<file path="config.mk">
export PLATFORM = ihp-sg13g2
export DESIGN_NAME = iir_frame_scheduler
export DESIGN_NICKNAME = d
export VERILOG_FILES = /design/src/rtl/iir_frame_scheduler.sv
export SDC_FILE = /design/constraint.sdc
export NUM_CORES = 1
export LEC_CHECK = 0
export BUFFER_PORTS_ARGS = -buffer_cell sg13g2_buf_2
export CELL_PAD_IN_SITES_DETAIL_PLACEMENT = 0
export CELL_PAD_IN_SITES_GLOBAL_PLACEMENT = 1
export CORE_MARGIN = 35
export CORE_UTILIZATION = 40
export CTS_BUF_LIST = sg13g2_buf_4 sg13g2_buf_8 sg13g2_buf_16
export DETAILED_ROUTE_END_ITERATION = 8
export PLACE_DENSITY_LB_ADDON = 0.1
export SYNTH_ARGS = -nofsm -noshare
export SYNTH_HDL_FRONTEND = slang
export SYNTH_SLANG_ARGS = --single-unit
</file>
<file path="constraint.sdc">
create_clock -name clk -period 0.9 [get_ports clk]
set_input_delay 0 -clock clk [delete_from_list [all_inputs] [get_ports clk]]
set_output_delay 0 -clock clk [all_outputs]
set_load 0.02 [all_outputs]
</file>
<file path="src/rtl/iir_frame_scheduler.sv">
// Frame scheduler for a time-multiplexed IIR biquad datapath: walks every channel and cascade
// stage once per sample-strobe rise, driving MAC, coefficient and state write-back control.
module iir_frame_scheduler #(
   parameter int unsigned N_CH    = 2,
   parameter int unsigned N_STG   = 3,
   parameter int unsigned MAC_LAT = 2,
   parameter int unsigned CH_W    = 1,
   parameter int unsigned STG_W   = 2,
   parameter int unsigned CA_W    = 4
) (
   input  logic             clk,
   input  logic             rst,
   input  logic             tick,
   input  logic             en,
   input  logic             ovr_clr,
   output logic             in_ld,
   output logic             mac_en,
   output logic             mac_clr,
   output logic [2:0]       tap_sel,
   output logic [CA_W-1:0]  coef_addr,
   output logic [CH_W-1:0]  ch_sel,
   output logic [STG_W-1:0] stg_sel,
   output logic             st_we,
   output logic             out_vld,
   output logic             busy,
   output logic             overrun
);

   typedef enum logic [2:0] {StIdle, StLoad, StMac, StDrain, StWb} state_t;

   localparam logic [CH_W-1:0]  ChLast   = CH_W'(N_CH - 1);
   localparam logic [STG_W-1:0] StgLast  = STG_W'(N_STG - 1);
   localparam logic [2:0]       DrnLast  = 3'(MAC_LAT - 1);
   localparam logic [2:0]       TapLast  = 3'd4;

   state_t     state;
   logic       tick_d;
   logic [2:0] drn_cnt;
   logic       rise;

   assign rise = tick & ~tick_d;

   // Coefficients are laid out five per stage and shared by all channels.
   function automatic logic [CA_W-1:0] coef_of(input logic [STG_W-1:0] s, input logic [2:0] t);
      return CA_W'(s) * CA_W'(5) + CA_W'(t);
   endfunction

   always_ff @(posedge clk or negedge rst) begin
      if (!rst) begin
         state     <= StIdle;
         tick_d    <= 1'b0;
         drn_cnt   <= 3'd0;
         in_ld     <= 1'b0;
         mac_en    <= 1'b0;
         mac_clr   <= 1'b0;
         tap_sel   <= 3'd0;
         coef_addr <= '0;
         ch_sel    <= '0;
         stg_sel   <= '0;
         st_we     <= 1'b0;
         out_vld   <= 1'b0;
         busy      <= 1'b0;
         overrun   <= 1'b0;
      end else begin
         tick_d  <= tick;
         in_ld   <= 1'b0;
         mac_en  <= 1'b0;
         mac_clr <= 1'b0;
         st_we   <= 1'b0;
         out_vld <= 1'b0;

         // A rise during a frame is dropped, not queued; set beats clear.
         if (rise && busy) begin
            overrun <= 1'b1;
         end else if (ovr_clr) begin
            overrun <= 1'b0;
         end

         unique case (state)
            StIdle: begin
               if (rise && en) begin
                  state     <= StLoad;
                  ch_sel    <= '0;
                  stg_sel   <= '0;
                  tap_sel   <= 3'd0;
                  coef_addr <= '0;
                  in_ld     <= 1'b1;
                  busy      <= 1'b1;
               end
            end
            StLoad: begin
               state     <= StMac;
               tap_sel   <= 3'd0;
               coef_addr <= coef_of(stg_sel, 3'd0);
               mac_en    <= 1'b1;
               mac_clr   <= 1'b1;
            end
            StMac: begin
               if (tap_sel == TapLast) begin
                  state   <= StDrain;
                  drn_cnt <= 3'd0;
               end else begin
                  tap_sel   <= tap_sel + 3'd1;
                  coef_addr <= coef_of(stg_sel, tap_sel + 3'd1);
                  mac_en    <= 1'b1;
               end
            end
            StDrain: begin
               if (drn_cnt == DrnLast) begin
                  state   <= StWb;
                  st_we   <= 1'b1;
                  out_vld <= (stg_sel == StgLast);
               end else begin
                  drn_cnt <= drn_cnt + 3'd1;
               end
            end
            StWb: begin
               tap_sel <= 3'd0;
               if (stg_sel != StgLast) begin
                  state     <= StMac;
                  stg_sel   <= stg_sel + STG_W'(1);
                  coef_addr <= coef_of(stg_sel + STG_W'(1), 3'd0);
                  mac_en    <= 1'b1;
                  mac_clr   <= 1'b1;
               end else if (ch_sel != ChLast) begin
                  state     <= StLoad;
                  ch_sel    <= ch_sel + CH_W'(1);
                  stg_sel   <= '0;
                  coef_addr <= '0;
                  in_ld     <= 1'b1;
               end else begin
                  state     <= StIdle;
                  ch_sel    <= '0;
                  stg_sel   <= '0;
                  coef_addr <= '0;
                  busy      <= 1'b0;
               end
            end
            default: state <= StIdle;
         endcase
      end
   end

endmodule

</file>
==> results of run 1 <==
[cells in the final DEF, fill, tap and decap left out, types with 3 or more instances in the layout]
cell / n
nor2b_1: 8
nand2b_1: 4
buf_4: 7
nand2_1: 6
dfrbpq_2: 7
nand3_1: 4
nor2_2: 5
buf_2: 31
buf_1: 32
nor2b_2: 4
o21ai_1: 14
inv_1: 16
a22oi_1: 15
nor3_1: 3
nor2_1: 11
a21o_1: 5
and2_1: 7
dfrbpq_1: 17
a21oi_1: 10
[timing repair]
item                                    CTS  global route
endpoints found under the setup margin   13            17
hold endpoints to repair                  1             0
pin swaps                                 3             9
hold buffers                              1             0
gates resized for setup                   4            16
setup buffers                             3             1
[worst min path at each step]
stage	to	cells after the start	start
finish	overrun$_DFFE_PN0P_	4	ovr_clr
global route	drn_cnt[0]$_DFFE_PN0P_	1	rst
CTS	overrun$_DFFE_PN0P_	4	ovr_clr
detailed placement	tick_d$_DFF_PN0_	1	tick
global placement	tick_d$_DFF_PN0_	1	tick
floorplan	tick_d$_DFF_PN0_	0	tick
[cells by family (layout without fill, tap and decap cells)]
kind of cell / count (synthesis) / in the layout
AND/OR/NAND/NOR: 60 / 60
AO/OA/AOI/OAI: 46 / 46
flip-flops: 24 / 24
buffers and inverters: 23 / 89
XOR/XNOR: 4 / 4
multiplexers: 2 / 2
[final cells by class]
type / instances / area share, %
Clock inverter: 3 / 0.531
Timing Repair Buffer: 68 / 19.7
Inverter: 13 / 2.30
Clock buffer: 5 / 2.36
Sequential cell: 24 / 38.6
Multi-Input combinational cell: 112 / 36.5
[power groups by stage]
stage                     combinational (mW)  sequential [mW]  clock [mW]
after global placement                0.0331             1.41           0
final                                 0.0364             1.40       0.441
after CTS                             0.0370             1.39       0.465
after global routing                  0.0406             1.39       0.495
after floorplan                      0.00624             1.41           0
after detailed placement              0.0348             1.41           0
[worst max-delay path, stage by stage, from the launching register on]
cell and delay, ps:
dfrbpq_2 190, nand3b_1 90, nand2b_1 70, a221oi_1 190
buf_4 180, mux2_1 160
[registers in the layout, summed over array words and instances, names as in the netlist]
| signal | count |
|---|---|
| coef_addr | 4 |
| drn_cnt | 3 |
| state | 3 |
| tap_sel | 3 |
| stg_sel | 2 |
| busy | 1 |
| ch_sel | 1 |
| in_ld | 1 |
| mac_clr | 1 |
| mac_en | 1 |
| out_vld | 1 |
| overrun | 1 |
| st_we | 1 |
| tick_d | 1 |
[layer usage]
| layer | wire, um | track usage [%] | share of wire [%] | up-vias |
|---|---|---|---|---|
| Metal4 | 66 | 0 | 1.3 | 0 |
| Metal2 | 2790 | 7.47 | 55 | 549 |
| Metal1 | - | - | - | 690 |
| Metal3 | 2200 | 5.27 | 44 | 16 |
| Metal5 | 0 | 0 | 0 | - |
==> summary by stage, run 1 <==
Status
The run finished, with violations left. The checks that failed: negative setup slack.

Yosys
Dividing the synthesized area by the synthesized cell count gives 15.3 sq um. By area, the combinational part of the netlist is dominated by simple AND/OR/NAND/NOR gates. The count of mapped cells out of synthesis is 159. The share of the synthesized area in the top cell type is 48.3%. After synthesis the cells add up to 2430 sq um. In this run, distinct cell masters in the synthesized netlist total 25.

The main flop type after synthesis is dfrbpq_1. The multiplexer fraction of the synthesized cell area is 1.49%. The post-synthesis cell type with the largest combined area is dfrbpq_1. The yosys synthesis warning count is 1. The number of storage elements in the synthesis netlist is 24. After Yosys synthesis, XOR and XNOR cells account for 2.39% of the synthesized area. Yosys attributes the largest share of cell area to dfrbpq_1 (48%), a22oi_1 (6.7%), o21ai_1 (5.2%). Sorting the synthesized cells by how often they occur yields dfrbpq_1 (24), a22oi_1 (15), nor2_1 (15).

The net count after synthesis is 164. The part of the Yosys area used for sequential elements is 48.3%. The synthesized netlist devotes 19.2% of its cell area to compound gates.

The synthesized-area fraction occupied by and/or/nand/nor cells is 21.4%. The most common cell in the netlist is dfrbpq_1.

Cells and area
The post-synthesis to final-layout area growth is 26.4%. After the flow finishes, the layout carries non-filler instances totaling 225. After routing the design area is 3080 sq um.

The repair_antennas step left the layout with diodes totalling 0. Counting the fill cells in the layout gives 331. The storage element area is 1190 sq um. In the final layout, the multi-input gates occupy 1120 sq um. In the final design database the tool counted 229 nets.

The share of final-layout standard cells stronger than drive strength 1 is 27.1%. The final core utilization is 55.1%.

Routing
The detail-routed via count per cell is 5.58. After detailed routing, the number of remaining DRC violations is 0. The total via count after detailed routing is 1255. The final antenna-violating net count is 0. The detailed router finished its first iteration with 85 violations. For this run, the detailed router's first-pass iteration total came to 4. The average wire length per cell after detail routing is 22.5 um. After detailed routing, the total wire length is 5060 um.

Placement
The congestion estimate from routability-driven global placement came to 0.489. The HPWL after detailed placement is 4060 um. The post-place setup slack is -81.1 ps. The number of placed instances, taps included is 214. The post-detailed-placement cell area is 2880 sq um. The port buffer count is 21.

Floorplan
The total area inside the core boundary comes to 5580 sq um. The die outline area is 21900 sq um. After floorplanning, the core was divided into 19 placement rows. For this configuration, the core starts out at a cell density of 43.6%. The vertical die dimension is 148 um. In this run the horizontal extent of the chip is 148 um.

The well-tap cell count is 0. 22 I/O pins were placed.

Global routing
The via count of the first global-routing pass was 1267. Entering global routing, the biggest net connects 9 pins. The leftover overflow at the end of global routing is 0. The initial antenna violation count was 0. The first-pass GRT wire length is 7870 um. Across every metal layer, demand over resource in global routing totals 3.13%.

Pwr
The analysis attributes to cell leakage a power of 173 nW. Net switching is 13.2% of the power. The cell internal power dissipation is 1.63 mW. The proportion of power drawn by the clock network is 23.6%. In this run the power spent charging and discharging nets is 0.248 mW.

Summing internal, switching and leakage power gives 1.87 mW. Combinational cells account for 1.9% of the total power. The register share of total power is 74.5%. The power per cell area is 609 nW/um^2. IR analysis of the VDD net gives a maximum drop of 0.00871 V.

STA
The total count of hold-check failures in the final report is 0. Across the routed clock network, the largest skew measured is 3.25 ps. The aggregate negative setup slack is -313 ps.

Setup repair after global routing could not meet its margin everywhere. The final setup slack of the worst path is -80.0 ps. Derived from the worst setup path, the maximum achievable clock frequency is 1020 MHz.

The share of the clock period used by the worst path after layout is 109%. The worst path in the final design needs a cycle of 980 ps, including I/O delays and setup. Across all hold checks on the routed design, the worst slack comes to 43.5 ps. The count of final max-slew check failures is 0. For the pin with the worst max-slew slack, the measured transition is 240 ps. The worst relative slew slack is 90.4%. The total setup violations reported at the end of the flow is 6. The max-fanout violation count was 0.

Worst setup path
The worst register-to-register path begins at tick_d$_DFF_PN0_. In this run the worst path has a maximum fanout of 8. In this run the worst setup path terminates at coef_addr[1]$_DFFE_PN0P_. At the worst endpoint, the arrival time is 1060 ps.

In this run the register-to-register setup slack is -80 ps. The critical path is of the reg2reg type. In this run the worst setup path begins at tick_d$_DFF_PN0_. The endpoint of the worst register-to-register path is coef_addr[1]$_DFFE_PN0P_. The sort of element at the start of the critical path is a flop. STA classifies the critical path endpoint as a flop. The worst reg2reg path depth is 5. The data required time of the worst path is 980 ps.

Clocking
Clock tree synthesis inserted a total of 5 buffers. The latest clock arrival within the worst-skew pair is 190 ps. The H-tree was split into 2 levels. The tree is rooted in a buf_4. TritonCTS built the clock tree. The number of clock sinks is 24. The maximum root-to-sink buffer count is 2. The post-CTS clock slew at the launch and capture registers of the worst setup and hold paths is 50 ps.

Hold path
In this run the worst hold path is classified as in2reg.

Run
The tool flagged a number of max-cap violations equal to 0.
(Power assumes the default switching activity.)
==> inputs of run 2 (changes only) <==
- CORE_UTILIZATION: 40 -> 44
- SLEW_MARGIN: default -> 20
- clock period: 0.9 -> 0.91 ns (I/O delays scaled with it)
==> run 2 against run 1 <==
Effect of this change:
- the flow still finishes with violations (negative setup slack)
- cell area down 1.1%
- via count up 0.40%
- sequential power about the same
- first-iteration DRC count down 45%
- global-route usage down 0.077 points
- count of clock-buffer cells in the layout unchanged
- clock power down 1%
- critical endpoint unchanged
- highest routed layer unchanged
==> summary by stage, run 2 (same netlist as run 1, synthesis figures left out) <==
Worst setup path
The worst reg-to-reg setup slack is -60 ps. Measured in cells, the most critical reg-to-reg path has a length of 5. Data on the critical path arrives at its endpoint at 1040 ps.

In this run the critical register-to-register path is launched from state[0]$_DFFE_PN0P_. The worst setup path is captured at a flop. The data required time of the worst path is 990 ps. The endpoint identified for the worst register-to-register timing path is coef_addr[1]$_DFFE_PN0P_. The category of the critical setup timing path is reg2reg. The sort of element at the start of the critical path is a flop. Of all nets on the critical path, the largest fanout is 6.

Floorplan
22 I/O pins were placed. The x dimension of the die is 144 um. For this configuration, the core starts out at a cell density of 48.4%.

The floorplan has 18 rows. The well-tap cell count is 0. The vertical die dimension is 144 um. The core area is 5030 sq um. The floorplan step defined a die boundary enclosing 20800 sq um.

Routing
The number of iterations in the first detailed-routing pass is 4. Summed over all layers, the routed wires come to 4670 um. Detailed routing inserted a total of 1260 vias. The average wire length per cell after detail routing is 20.7 um. Once detail routing completed, the nets flagged for antenna violations numbered 0. Dividing the detail-routed via count by the number of cells gives 5.60. The first routing iteration left 47 violations. In the routed design, unresolved DRC markers number 0.

Cells and area
For this run, the share of the core covered by cells in the final layout is 60.5%. Cells with a size suffix above 1 make up 22.7% of the layout. The count of cells in the finished layout, fillers not included, comes to 225. Compared with the post-synthesis result, the final layout area differs by 25.0%. The flip-flop count of the largest register after layout is 4. The largest register by flop count is coef_addr. The post-layout instance area is 3040 sq um. 0 antenna diodes ended up in the layout.

The number of nets in the finished design is 229. The area of the multi-input gates is 1100 sq um. The number of fillers in the final layout is 297. Leaving out fill and tap cells, the most frequent cell in the layout is buf_1. The sequential cells in the finished layout cover a total of 1190 sq um.

In the layout the commonest cells are buf_1 (36), buf_2 (28), dfrbpq_1 (18).

Clocking
After clock tree synthesis, the clock-pin slew on the worst setup and hold paths is 50 ps. The latest clock arrival within the worst-skew pair is 190 ps. Counting along the longest clock path gives a buffer depth of 2. The TritonCTS clock tree is done.

The number of buffers inserted during clock tree synthesis is 5. The H-tree was split into 2 levels. Clock tree synthesis found a total of 24 sinks.

The clock tree root driver cell is buf_4.

Hold path
The cell depth of the worst hold path is 4. The endpoint with the worst hold slack is overrun$_DFFE_PN0P_. The worst hold path begins at ovr_clr. The classification of the worst-slack hold path is in2reg.

STA
Once routing completed, OpenROAD measured the worst setup slack at -55.0 ps. The total count of hold-check failures in the final report is 0. The max-fanout violation count came to 0. For the finished layout, the period the worst path requires is 965 ps. The total setup violations reported at the end of the flow is 5. The highest attainable clock frequency is 1040 MHz. The worst relative slew slack is 91.2%. The slew at the pin closest to its max-slew limit is 220 ps. The share of the clock period used by the worst path after layout is 106%. Setup repair after global routing could not meet its margin everywhere.

The count of final max-slew check failures is 0. Between clock sinks in the finished design, the worst skew comes to 3.48 ps. In the final timing run, aggregate negative setup slack is -141 ps.

Global routing
Global routing finished with a remaining overflow of 0. The initial antenna violation count came to 0. For this run, the total global-route usage over all layers was measured as 3.05%. The first global-routing pass estimated 7560 um of wire. Entering global routing, the biggest net connects 9 pins.

The via count of the first global-routing pass came to 1289.

Pwr
The worst ir drop on vdd is 0.00428 V. In this run the static leakage power is 138 nW. For this design the ratio of total power to cell area is 609 nW/um^2.

Placement
In this run the cell area measured after placement is 2870 sq um. The number of placed instances, taps included is 210. The half-perimeter wire length of the detailed placement result is 3760 um. Routability-driven placement finished with a final weighted congestion of 0.495. The port buffer count is 21. The post-place setup slack is -64.5 ps.

Status
The checks that failed: negative setup slack. The flow ran to the end, but the final reports show violations.

Run
The tool flagged a number of max-cap violations equal to 0.
run 2: cell count changes in the layout (fill, tap and decap cells not counted), moves of 2 or more:
| cell | before | now |
|---|---|---|
| nor2_2 | 5 | 3 |
| buf_1 | 32 | 36 |
| buf_2 | 31 | 28 |
| nor2_1 | 11 | 13 |
run 2: power breakdown:
part           total (mW)  switching [mW]  internal (mW)
Clock               0.435           0.222          0.213
Combinational      0.0361          0.0200         0.0161
Sequential           1.38        0.000702           1.38
run 2: layout make-up:
type                            count  share of cell area, %
Inverter                           13                   2.33
Multi-Input combinational cell    112                   36.3
Clock inverter                      3                  0.537
Timing Repair Buffer               68                   19.5
Sequential cell                    24                   39.0
Clock buffer                        5                   2.39
run 2: worst max path at each step:
stage,startpoint,slack (ps),cells after the start,endpoint
final,state[0]$_DFFE_PN0P_,-60,5,coef_addr[1]$_DFFE_PN0P_
after global routing,tick_d$_DFF_PN0_,-140,5,coef_addr[1]$_DFFE_PN0P_
after CTS,tick_d$_DFF_PN0_,-70,5,coef_addr[1]$_DFFE_PN0P_
after detailed placement,state[0]$_DFFE_PN0P_,-60,5,coef_addr[1]$_DFFE_PN0P_
after global placement,state[2]$_DFFE_PN0P_,-40,5,coef_addr[1]$_DFFE_PN0P_
after floorplan,state[2]$_DFFE_PN0P_,-5,5,coef_addr[1]$_DFFE_PN0P_
run 2: per-layer routing:
metal | vias up | GRT usage (%) | routed length (um)
Metal5 | - | 0 | 0
Metal4 | 0 | 0 | 88
Metal3 | 21 | 5.69 | 2300
Metal2 | 547 | 6.59 | 2280
Metal1 | 692 | - | -
run 2: timing repair:
item / CTS / global route
setup endpoints to repair: 13 / 20
setup buffers: 2 / 4
resized for setup: 0 / 7
pin swaps: 1 / 6
endpoints found under the hold margin: 1 / 0
gates cloned: 0 / 0
hold buffers: 1 / 0
run 2: stage by stage:
| stage | hold WS (ps) | power, mW |
|---|---|---|
| after floorplan | 32.2 | 1.40 |
| after global placement | 103 | 1.42 |
| after detailed placement | 105 | 1.43 |
| after CTS | 16.4 | 1.87 |
| after global routing | 11.9 | 1.91 |
| final | 20.4 | 1.85 |
run 2: critical path: stages, from the launching register on:
cell and delay, ps:
dfrbpq_1 220, buf_1 100, nor2_2 40, a221oi_1 170, buf_2 160, mux2_1 160
